<file path="src/rtl/multicycle_control_unit.sv">
// Multi-cycle RV32I(M) control unit: sequences each instruction through
// FETCH/DECODE/EXEC/MEM/MDWAIT/WB with memory and mul/div handshakes.
module multicycle_control_unit #(
   parameter bit          M_EXT      = 1'b1,
   parameter int unsigned MD_TIMEOUT = 64
) (
   input  logic        clk,
   input  logic        rst,
   input  logic [31:0] Instr,
   input  logic        imem_ready,
   input  logic        dmem_ready,
   input  logic        md_done,
   output logic        IRWr,
   output logic        PCWr,
   output logic        imem_req,
   output logic        dmem_req,
   output logic        md_start,
   output logic        ALUASrc,
   output logic        ALUBSrc,
   output logic [3:0]  ALUOp,
   output logic [2:0]  ImmSrc,
   output logic        RUWr,
   output logic [4:0]  BrOp,
   output logic [2:0]  DMCtrl,
   output logic        DMWr,
   output logic [1:0]  RUDataWrSrc,
   output logic        illegal,
   output logic [2:0]  state
);

   typedef enum logic [2:0] {
      FETCH  = 3'd0,
      DECODE = 3'd1,
      EXEC   = 3'd2,
      MEM    = 3'd3,
      MDWAIT = 3'd4,
      WB     = 3'd5,
      TRAP   = 3'd6
   } state_t;

   typedef struct packed {
      logic       asrc;
      logic       bsrc;
      logic [3:0] aluop;
      logic [2:0] imm;
      logic       ruwr;
      logic [4:0] brop;
      logic [2:0] dmctrl;
      logic       dmwr;
      logic [1:0] wrsrc;
      logic       mem;
      logic       md;
   } dec_t;

   localparam logic [7:0] MD_LAST = 8'(MD_TIMEOUT - 1);

   state_t     state_q, state_d;
   dec_t       dec_q, dec_d;
   logic       bad;
   logic [7:0] cnt_q, cnt_d;
   logic [6:0] opc;
   logic [2:0] f3;
   logic [6:0] f7;
   logic       unused_instr;

   assign opc = Instr[6:0];
   assign f3  = Instr[14:12];
   assign f7  = Instr[31:25];
   assign unused_instr = ^{Instr[24:15], Instr[11:7]};
   assign state = state_q;

   always_comb begin
      dec_d = '0;
      bad   = 1'b0;
      case (opc)
         7'b0110011: begin
            dec_d.ruwr = 1'b1;
            if (f7 == 7'b0000000 || f7 == 7'b0100000) begin
               dec_d.aluop = {f7[5], f3};
            end else if (M_EXT && f7 == 7'b0000001) begin
               // MUL runs in the ALU; the rest go to the iterative unit
               dec_d.aluop = (f3 == 3'b000) ? 4'b1110 : {1'b0, f3};
               dec_d.md    = (f3 != 3'b000);
               dec_d.wrsrc = (f3 != 3'b000) ? 2'b11 : 2'b00;
            end else begin
               bad = 1'b1;
            end
         end
         7'b0010011: begin
            dec_d.bsrc  = 1'b1;
            dec_d.ruwr  = 1'b1;
            dec_d.aluop = (f3 == 3'b101) ? {f7[5], f3} : {1'b0, f3};
         end
         7'b0000011: begin
            dec_d.bsrc   = 1'b1;
            dec_d.ruwr   = 1'b1;
            dec_d.dmctrl = f3;
            dec_d.wrsrc  = 2'b01;
            dec_d.mem    = 1'b1;
         end
         7'b0100011: begin
            dec_d.bsrc   = 1'b1;
            dec_d.imm    = 3'b001;
            dec_d.dmctrl = f3;
            dec_d.dmwr   = 1'b1;
            dec_d.mem    = 1'b1;
         end
         7'b1100011: begin
            dec_d.asrc = 1'b1;
            dec_d.bsrc = 1'b1;
            dec_d.imm  = 3'b101;
            dec_d.brop = {2'b01, f3};
         end
         7'b1101111: begin
            dec_d.asrc  = 1'b1;
            dec_d.bsrc  = 1'b1;
            dec_d.imm   = 3'b110;
            dec_d.ruwr  = 1'b1;
            dec_d.brop  = 5'b10000;
            dec_d.wrsrc = 2'b10;
         end
         7'b1100111: begin
            dec_d.bsrc  = 1'b1;
            dec_d.ruwr  = 1'b1;
            dec_d.brop  = 5'b10000;
            dec_d.wrsrc = 2'b10;
         end
         7'b0110111: begin
            dec_d.bsrc  = 1'b1;
            dec_d.imm   = 3'b010;
            dec_d.aluop = 4'b1111;
            dec_d.ruwr  = 1'b1;
         end
         7'b0010111: begin
            dec_d.asrc  = 1'b1;
            dec_d.bsrc  = 1'b1;
            dec_d.imm   = 3'b010;
            dec_d.aluop = 4'b1111;
            dec_d.ruwr  = 1'b1;
         end
         default: bad = 1'b1;
      endcase
   end

   always_ff @(posedge clk or posedge rst) begin
      if (rst) begin
         state_q <= FETCH;
         dec_q   <= '0;
         cnt_q   <= '0;
      end else begin
         state_q <= state_d;
         cnt_q   <= cnt_d;
         if (state_q == DECODE && !bad) dec_q <= dec_d;
      end
   end

   always_comb begin
      state_d     = state_q;
      cnt_d       = cnt_q;
      IRWr        = 1'b0;
      PCWr        = 1'b0;
      imem_req    = 1'b0;
      dmem_req    = 1'b0;
      md_start    = 1'b0;
      ALUASrc     = 1'b0;
      ALUBSrc     = 1'b0;
      ALUOp       = '0;
      ImmSrc      = '0;
      RUWr        = 1'b0;
      BrOp        = '0;
      DMCtrl      = '0;
      DMWr        = 1'b0;
      RUDataWrSrc = '0;
      illegal     = 1'b0;
      // datapath selects only leave zero once the decode register is valid
      if (state_q inside {EXEC, MEM, MDWAIT, WB}) begin
         ALUASrc     = dec_q.asrc;
         ALUBSrc     = dec_q.bsrc;
         ALUOp       = dec_q.aluop;
         ImmSrc      = dec_q.imm;
         BrOp        = dec_q.brop;
         DMCtrl      = dec_q.dmctrl;
         RUDataWrSrc = dec_q.wrsrc;
      end
      case (state_q)
         FETCH: begin
            imem_req = 1'b1;
            IRWr     = imem_ready;
            if (imem_ready) state_d = DECODE;
         end
         DECODE: state_d = bad ? TRAP : EXEC;
         EXEC: begin
            md_start = dec_q.md;
            if (dec_q.mem) begin
               state_d = MEM;
            end else if (dec_q.md) begin
               cnt_d   = '0;
               state_d = MDWAIT;
            end else begin
               state_d = WB;
            end
         end
         MEM: begin
            dmem_req = 1'b1;
            DMWr     = dec_q.dmwr;
            if (dmem_ready) state_d = WB;
         end
         MDWAIT: begin
            if (md_done) state_d = WB;
            else if (cnt_q == MD_LAST) state_d = TRAP;
            else cnt_d = cnt_q + 8'd1;
         end
         WB: begin
            PCWr    = 1'b1;
            RUWr    = dec_q.ruwr;
            state_d = FETCH;
         end
         TRAP: illegal = 1'b1;
         default: state_d = FETCH;
      endcase
   end

endmodule

</file>
<file path="config.mk">
export PLATFORM = ihp-sg13g2
export DESIGN_NAME = multicycle_control_unit
export DESIGN_NICKNAME = d
export VERILOG_FILES = /design/src/rtl/multicycle_control_unit.sv
export SDC_FILE = /design/constraint.sdc
export NUM_CORES = 1
export LEC_CHECK = 0
export ABC_AREA = 1
export CAP_MARGIN = 20
export CORE_MARGIN = 17
export CORE_UTILIZATION = 30
export CTS_BUF_LIST = sg13g2_buf_4 sg13g2_buf_8
export DETAILED_ROUTE_END_ITERATION = 7
export DONT_BUFFER_PORTS = 1
export HOLD_SLACK_MARGIN = 0.03
export SYNTH_ARGS = -nofsm -noshare
export SYNTH_HDL_FRONTEND = slang
export SYNTH_SLANG_ARGS = --single-unit
export TNS_END_PERCENT = 10
</file>
<file path="constraint.sdc">
create_clock -name clk -period 1.15 [get_ports clk]
set_clock_uncertainty 0.1 [all_clocks]
set_input_delay 0.23 -clock clk [delete_from_list [all_inputs] [get_ports clk]]
set_output_delay 0.23 -clock clk [all_outputs]
set_load 0.01 [all_outputs]
</file>
<file path="ihp-sg13g2_excerpts/config.mk">
# Excerpt of ihp-sg13g2/config.mk
# The design's config.mk overrides what is set with ?=.
export DONT_USE_CELLS += \
sg13g2_lgcp_1 \
sg13g2_sighold \
sg13g2_slgcp_1 \
sg13g2_dfrbp_2
export IO_PLACER_V ?= Metal2
export IO_PLACER_H ?= Metal3
export MIN_ROUTING_LAYER    ?= Metal2
export MAX_ROUTING_LAYER    ?= Metal5
</file>
<file path="ihp-sg13g2_excerpts/tech.lef">
# Excerpt of ihp-sg13g2/lef/sg13g2_tech.lef
LAYER Metal2
  TYPE ROUTING ;
  DIRECTION VERTICAL ;
  PITCH 0.48 ;
  WIDTH 0.20 ;
END Metal2
LAYER Metal3
  TYPE ROUTING ;
  DIRECTION HORIZONTAL ;
  PITCH 0.42 ;
  WIDTH 0.20 ;
END Metal3
LAYER Metal4
  TYPE ROUTING ;
  DIRECTION VERTICAL ;
  PITCH 0.48 ;
  WIDTH 0.20 ;
END Metal4
LAYER Metal5
  TYPE ROUTING ;
  DIRECTION HORIZONTAL ;
  PITCH 0.42 ;
  WIDTH 0.20 ;
END Metal5
# Excerpt of ihp-sg13g2/lef/sg13g2_stdcell.lef
SITE CoreSite
  CLASS CORE ;
  SIZE 0.48 BY 3.78 ;
END CoreSite
</file>
<file path="ihp-sg13g2_excerpts/setRC.tcl">
# Excerpt of ihp-sg13g2/setRC.tcl
# Resistance in kohm and capacitance in pF, per um of wire. Final timing uses extracted values instead.
set_layer_rc -layer Metal2 -resistance 2.53519E-03 -capacitance 1.69121E-04
set_layer_rc -layer Metal3 -resistance 1.54329E-03 -capacitance 1.82832E-04
set_layer_rc -layer Metal4 -resistance 6.31424E-04 -capacitance 1.66454E-04
set_layer_rc -layer Metal5 -resistance 6.84051E-04 -capacitance 8.57431E-05
set_wire_rc -signal -resistance 2.07259E-03 -capacitance 1.73072E-04
set_wire_rc -clock -resistance 2.48603E-03 -capacitance 1.44812E-04
</file>
<file path="ihp-sg13g2_excerpts/cells.lib">
/* Excerpt of the cell library that the flow read, with its values unchanged. It holds, for a
   selection of cell families, the type with the most total area after synthesis. Some cells of the
   worst setup path after synthesis are included. Delay tables are given for some arcs of that path,
   cut to the rows and columns near its slews and loads. Other cells, attributes and tables are
   omitted. */
/* ihp-sg13g2/lib/sg13g2_stdcell_typ_1p20V_25C.lib */
library (sg13g2_stdcell_typ_1p20V_25C) {
  delay_model : table_lookup;
  capacitive_load_unit (1,pf);
  leakage_power_unit : "1pW";
  time_unit : "1ns";
  voltage_unit : "1V";
  input_threshold_pct_fall : 50;
  input_threshold_pct_rise : 50;
  nom_temperature : 25;
  nom_voltage : 1.2;
  output_threshold_pct_fall : 50;
  output_threshold_pct_rise : 50;
  slew_lower_threshold_pct_fall : 20;
  slew_lower_threshold_pct_rise : 20;
  slew_upper_threshold_pct_fall : 80;
  slew_upper_threshold_pct_rise : 80;
  operating_conditions (sg13g2_stdcell_typ_1p20V_25C) {
    process : 1;
    temperature : 25;
    voltage : 1.2;
  }
  lu_table_template (TIMING_DELAY_7x7ds1) {
    variable_1 : input_net_transition;
    variable_2 : total_output_net_capacitance;
  }
  cell (sg13g2_a21oi_1) {
    area : 9.072;
    cell_leakage_power : 114.477;
    pin (Y) {
      direction : "output";
      function : "!((A1*A2)+B1)";
    }
    pin (A1) {
      direction : "input";
      capacitance : 0.00301392;
    }
    pin (A2) {
      direction : "input";
      capacitance : 0.00304949;
    }
    pin (B1) {
      direction : "input";
      capacitance : 0.00287829;
    }
  }
  cell (sg13g2_buf_8) {
    area : 23.5872;
    pin (X) {
      direction : "output";
      function : "A";
      timing () {
        related_pin : "A";
        timing_sense : positive_unate;
        timing_type : combinational;
        cell_fall (TIMING_DELAY_7x7ds1) {
          index_1 ("0.0186, 0.0966");
          index_2 ("0.001, 0.1872, 0.312");
          values ( \
            "0.0630408, 0.128584, 0.164302", \
            "0.100198, 0.166951, 0.202729" \
          );
        }
      }
    }
    pin (A) {
      direction : "input";
      capacitance : 0.00856578;
    }
  }
  cell (sg13g2_dfrbpq_1) {
    area : 48.9888;
    cell_leakage_power : 510.516;
    pin (Q) {
      direction : "output";
      function : "IQ";
    }
    pin (CLK) {
      direction : "input";
      capacitance : 0.00276968;
    }
    pin (D) {
      direction : "input";
      capacitance : 0.00141962;
    }
    pin (RESET_B) {
      direction : "input";
      capacitance : 0.00508666;
    }
    ff (IQ,IQN) {
      clear : "RESET_B'";
      clocked_on : "CLK";
      next_state : "D";
    }
  }
  cell (sg13g2_inv_1) {
    area : 5.4432;
    cell_leakage_power : 63.0032;
    pin (Y) {
      direction : "output";
      function : "!(A)";
    }
    pin (A) {
      direction : "input";
      capacitance : 0.00286745;
    }
  }
  cell (sg13g2_inv_2) {
    area : 7.2576;
    pin (Y) {
      direction : "output";
      function : "!(A)";
      timing () {
        related_pin : "A";
        timing_sense : negative_unate;
        timing_type : combinational;
        cell_fall (TIMING_DELAY_7x7ds1) {
          index_1 ("0.0186, 0.0966");
          index_2 ("0.001, 0.0468");
          values ( \
            "0.0173028, 0.0716669", \
            "0.0342181, 0.117249" \
          );
        }
      }
    }
    pin (A) {
      direction : "input";
      capacitance : 0.00567488;
    }
  }
  cell (sg13g2_nand2_1) {
    area : 7.2576;
    cell_leakage_power : 81.2456;
    pin (Y) {
      direction : "output";
      function : "!(A*B)";
    }
    pin (A) {
      direction : "input";
      capacitance : 0.00288593;
    }
    pin (B) {
      direction : "input";
      capacitance : 0.00297812;
    }
  }
  cell (sg13g2_nand2_2) {
    area : 10.8864;
    pin (Y) {
      direction : "output";
      function : "!(A*B)";
      timing () {
        related_pin : "A";
        timing_sense : negative_unate;
        timing_type : combinational;
        cell_rise (TIMING_DELAY_7x7ds1) {
          index_1 ("0.0186, 0.0966, 0.174");
          index_2 ("0.001, 0.0468, 0.078");
          values ( \
            "0.0204448, 0.0866931, 0.130066", \
            "0.0389719, 0.129352, 0.17423", \
            "0.0479238, 0.162963, 0.213153" \
          );
        }
      }
      timing () {
        related_pin : "B";
        timing_sense : negative_unate;
        timing_type : combinational;
        cell_rise (TIMING_DELAY_7x7ds1) {
          index_1 ("0.0186, 0.0966");
          index_2 ("0.001, 0.0468");
          values ( \
            "0.0246127, 0.0903247", \
            "0.0487727, 0.133504" \
          );
        }
      }
    }
    pin (A) {
      direction : "input";
      capacitance : 0.00559162;
    }
    pin (B) {
      direction : "input";
      capacitance : 0.00571313;
    }
  }
  cell (sg13g2_nor2_2) {
    area : 10.8864;
    pin (Y) {
      direction : "output";
      function : "!(A+B)";
      timing () {
        related_pin : "A";
        timing_sense : negative_unate;
        timing_type : combinational;
        cell_rise (TIMING_DELAY_7x7ds1) {
          index_1 ("0.0186, 0.0966");
          index_2 ("0.001, 0.0234");
          values ( \
            "0.0393946, 0.106203", \
            "0.0627281, 0.136898" \
          );
        }
      }
    }
    pin (A) {
      direction : "input";
      capacitance : 0.00580332;
    }
    pin (B) {
      direction : "input";
      capacitance : 0.00560432;
    }
  }
  cell (sg13g2_nor2b_1) {
    area : 9.072;
    cell_leakage_power : 130.258;
    pin (Y) {
      direction : "output";
      function : "!(A+!B_N)";
    }
    pin (A) {
      direction : "input";
      capacitance : 0.00292348;
    }
    pin (B_N) {
      direction : "input";
      capacitance : 0.00226593;
    }
  }
  cell (sg13g2_nor3_2) {
    area : 16.3296;
    pin (Y) {
      direction : "output";
      function : "!(A+B+C)";
      timing () {
        related_pin : "B";
        timing_sense : negative_unate;
        timing_type : combinational;
        cell_rise (TIMING_DELAY_7x7ds1) {
          index_1 ("0.0186, 0.0966, 0.174");
          index_2 ("0.001, 0.0468");
          values ( \
            "0.0646975, 0.269395", \
            "0.0892436, 0.298488", \
            "0.103805, 0.324675" \
          );
        }
      }
    }
    pin (A) {
      direction : "input";
      capacitance : 0.00575969;
    }
    pin (B) {
      direction : "input";
      capacitance : 0.0057518;
    }
    pin (C) {
      direction : "input";
      capacitance : 0.00557185;
    }
  }
}
</file>
# [The excerpt's cells in the synthesized netlist]
[synth_cells_by_type] lib_cell="dfrbpq_1" count=34 area_um2=1665.6
[synth_cells_by_type] lib_cell="nand2_1" count=78 area_um2=566.1
[synth_cells_by_type] lib_cell="nand2_2" count=28 area_um2=304.8
[synth_cells_by_type] lib_cell="nor2b_1" count=25 area_um2=226.8
[synth_cells_by_type] lib_cell="inv_1" count=31 area_um2=168.7
[synth_cells_by_type] lib_cell="a21oi_1" count=11 area_um2=99.8
[synth_cells_by_type] lib_cell="nor2_2" count=6 area_um2=65.3
[synth_cells_by_type] lib_cell="buf_8" count=2 area_um2=47.2
[synth_cells_by_type] lib_cell="nor3_2" count=2 area_um2=32.7
[synth_cells_by_type] lib_cell="inv_2" count=2 area_um2=14.5
[synth_cells_by_type] lib_cell="types not in the excerpt (17)" count=81 area_um2=738.5
[synth_cells_by_type] lib_cell="total" count=300 area_um2=3930.0

# [Worst setup path after synthesis, arc by arc]
# OpenSTA, ideal clock, no wires.
[synth_path_start] path_type="in2reg" input_arrival_ns=0.2300
[synth_path_arcs] lib_cell="buf_8" pins="A to X" edges="fall to fall" in_slew_ns=0.0000 load_cap_pF=0.0290 cell_delay_ns=0.0640
[synth_path_arcs] lib_cell="nor2_2" pins="A to Y" edges="fall to rise" in_slew_ns=0.0258 load_cap_pF=0.0085 cell_delay_ns=0.0642
[synth_path_arcs] lib_cell="inv_2" pins="A to Y" edges="rise to fall" in_slew_ns=0.0531 load_cap_pF=0.0058 cell_delay_ns=0.0317
[synth_path_arcs] lib_cell="nor3_2" pins="B to Y" edges="fall to rise" in_slew_ns=0.0211 load_cap_pF=0.0180 cell_delay_ns=0.1416
[synth_path_arcs] lib_cell="nor2_1" pins="A to Y" edges="rise to fall" in_slew_ns=0.1574 load_cap_pF=0.0055 cell_delay_ns=0.0809
[synth_path_arcs] lib_cell="nand2_2" pins="A to Y" edges="fall to rise" in_slew_ns=0.0535 load_cap_pF=0.0087 cell_delay_ns=0.0417
[synth_path_arcs] lib_cell="nor2_2" pins="B to Y" edges="rise to fall" in_slew_ns=0.0418 load_cap_pF=0.0083 cell_delay_ns=0.0364
[synth_path_arcs] lib_cell="nor2_2" pins="B to Y" edges="fall to rise" in_slew_ns=0.0285 load_cap_pF=0.0270 cell_delay_ns=0.1142
[synth_path_arcs] lib_cell="buf_8" pins="A to X" edges="rise to rise" in_slew_ns=0.1297 load_cap_pF=0.0568 cell_delay_ns=0.1266
[synth_path_arcs] lib_cell="nand2_2" pins="A to Y" edges="rise to fall" in_slew_ns=0.0457 load_cap_pF=0.0055 cell_delay_ns=0.0456
[synth_path_arcs] lib_cell="nand2_2" pins="B to Y" edges="fall to rise" in_slew_ns=0.0374 load_cap_pF=0.0014 cell_delay_ns=0.0310
[synth_capture] t_arrival_ns=1.0079 t_required_ns=0.9343 path_slack_ns=-0.0736

==> run summary <==
CTS sink cnt: 34
CP max stage cell: dfrbpq_2
Total I/O pin count: 67
Die X: 148 um
Final worst setup slack: -0.144 ns
Worst Setup Start Kind: flip-flop
Min-delay worst type: in2reg
CTS root buffer: buf_4
Synthesized area per cell: 13.1 um^2
Worst slew pin tran: 0.182 ns
Relative slew slack: 92.7%
Total design power: 3.75 mW
Final core utilization: 39.8%
CP required: 0.82 ns
Antenna violations before repair: 0
RSZ-0062 raised after global routing: yes
Hold Startpoint: Instr[12]
Cells along the critical path: inv_4 -> nand2_2 -> buf_8 -> inv_4 -> nor2_2 -> buf_8 -> nor2b_1 -> buf_2
Final Hold Vio Count: 0
Detail Placement HPWL: 6600 um
Critical Path AT: 0.96 ns
Max frequency: 773 MHz
Worst skew pair latency: 0.22 ns
Number of max-cap violations: 0
DR pass1 iterations: 4
CTS max path bufs: 2
Via/cell ratio: 5.23
Final antenna diode count: 0
Starting density of the core: 31.5%
Yosys reg bits: 34
Status: complete, but fails checks
R2r startpoint: state[2]$_DFFE_PP0P_
Slew Limit Fails: 0
Hold EP: dec_q[5]$_DFFE_PP0P_
Total CTS buffers: 9
Netlist cell types: 27
Hold depth: 4
Max-fanout violation count: 0
Core Region: 12500 um^2
Synth top cells by count: nand2_1, dfrbpq_1, inv_1
Largest net degree at the start of global routing: 9
Synth warnings: 1
Synth Instances: 300
Peak VDD IR: 0.0103 V
Crit-path max FO: 6
Row count: 29
Clk pin slew, worst setup/hold paths: 0.04 ns
Die height: 148 um
DIE AREA: 22000 um^2
Failing checks: setup timing
Share of the synthesized area in the top cell type: 42.4%
Register area share after synthesis: 42.4%
Placed Instances: 371
H-tree levels: 3
Largest stage delay, worst path: 0.20 ns
Setup CP Type: reg2out
R2R setup slack: -0.11 ns
Post-synthesis cell area: 3930 um^2
Port Buffers: 0
Final layout net count: 437
Via count: 2112
WL final: 8260 um
Endpoint class of the critical path: primary output
Non-Filler Instances: 404
Top cells by area, synth: dfrbpq_1, nand2_1, nand2_2
Cell Pwr Density: 756 nW/um^2
CTS tree: done
Remaining Overflow, GRT: 0
Fin crit share: 113%
Global-route wire length before repair: 13300 um
Endpoints failing setup: 34
DRT antenna net count: 0
Gr usage total: 5.32%
Count leader, synth: nand2_1
Initial drt markers: 127
Syn Nets: 337
FF-to-FF End: state[2]$_DFFE_PP0P_
Drt drc: 0
Tap Count: 0
Min Tclk post-route: 1.29 ns
Fraction of layout cells with a size suffix above 1: 26.5%
Vias in the first global route: 2224
Synth area leader: dfrbpq_1
GP Congestion: 0.568
Main synth FF type: dfrbpq_1
DR WL/cell: 20.5 um
Static leakage: 488 nW
Post-route setup TNS: -3.35 ns
Hold WS: 0.0889 ns
FF-to-FF path depth: 12
Synth-to-layout area growth: 26.2%
## cell families (layout without fill, tap and decap cells)
| family | after synthesis | after routing | share of synthesized area (%) |
|---|---|---|---|
| simple gates | 206 | 206 | 45.5 |
| buf+inv | 39 | 143 | 7.06 |
| flops | 34 | 34 | 42.4 |
| compound gates | 20 | 20 | 4.71 |
| xor+xnor | 1 | 1 | 0.369 |
## cells in the final DEF, fill, tap and decap left out, drive strengths merged
cell type,count
nand2,106
a21o,1
nor4,1
and2,2
nand2b,8
nand3b,2
nor3,12
buf,99
a21oi,11
and3,1
nor2b,26
dfrbpq,34
dlygate4sd3,4
nand3,15
inv,40
o21ai,8
nor2,31
nand4,1
xnor2,1
or2,1
## critical path: cells and delay by family (launching register included)
| family | cells | cell delay [ns] |
|---|---|---|
| and+or+nand+nor | 3 | 0.20 |
| DFF | 1 | 0.20 |
| buffers and inverters | 5 | 0.34 |
## state kept, by name, indices dropped and copies added, names as in the netlist
register  cells
dec_q        23
cnt_q         8
state         3
## power by group
part / switching [mW] / internal, mW / total [mW]
Clock: 0.292 / 0.302 / 0.594
Combinational: 0.698 / 0.538 / 1.24
Sequential: 0.0692 / 1.85 / 1.92
## per-layer routing
layer	GRT usage [%]	wire length, um
Metal4	0	139
Metal2	13.5	4560
Metal3	8.36	3570
Metal5	0	0
## timing repair
action                                  4_1_cts  5_1_grt
hold buffers                                  4        0
endpoints found under the hold margin         4        0
gates resized for setup                      28       15
endpoints found under the setup margin       34       61
setup buffers                                17        0
pin swaps                                     5        4
## layout make-up
type,count,area (um^2)
fill,834,7510
inverter,34,209
sequential,34,1670
clock buffer,9,131
clock inverter,6,32.7
multi-input combinational,227,2060
timing repair buffer,94,851
## how the worst max path moves through the flow
stage | start | end | slack (ns)
after floorplan | Instr[5] | dec_q[4]$_DFFE_PP0P_ | -0.06
after global placement | Instr[0] | dec_q[12]$_DFFE_PP0P_ | -0.10
after detailed placement | Instr[27] | dec_q[22]$_DFFE_PP0P_ | -0.15
after CTS | state[2]$_DFFE_PP0P_ | RUDataWrSrc[1] | -0.16
after global routing | state[2]$_DFFE_PP0P_ | RUWr | -0.23
final | state[2]$_DFFE_PP0P_ | RUDataWrSrc[0] | -0.14
## through the flow
| stage | worst slack [ns] | instance area (um^2) |
|---|---|---|
| 6_report | -0.144 | 4960 |
| 5_1_grt | -0.229 | 4960 |
| 2_1_floorplan | -0.0622 | 3960 |
| 3_5_place_dp | -0.148 | 4480 |
| 4_1_cts | -0.157 | 4930 |
| 3_3_place_gp | -0.105 | 4480 |
No activity file was read; power rests on OpenSTA's default activity.
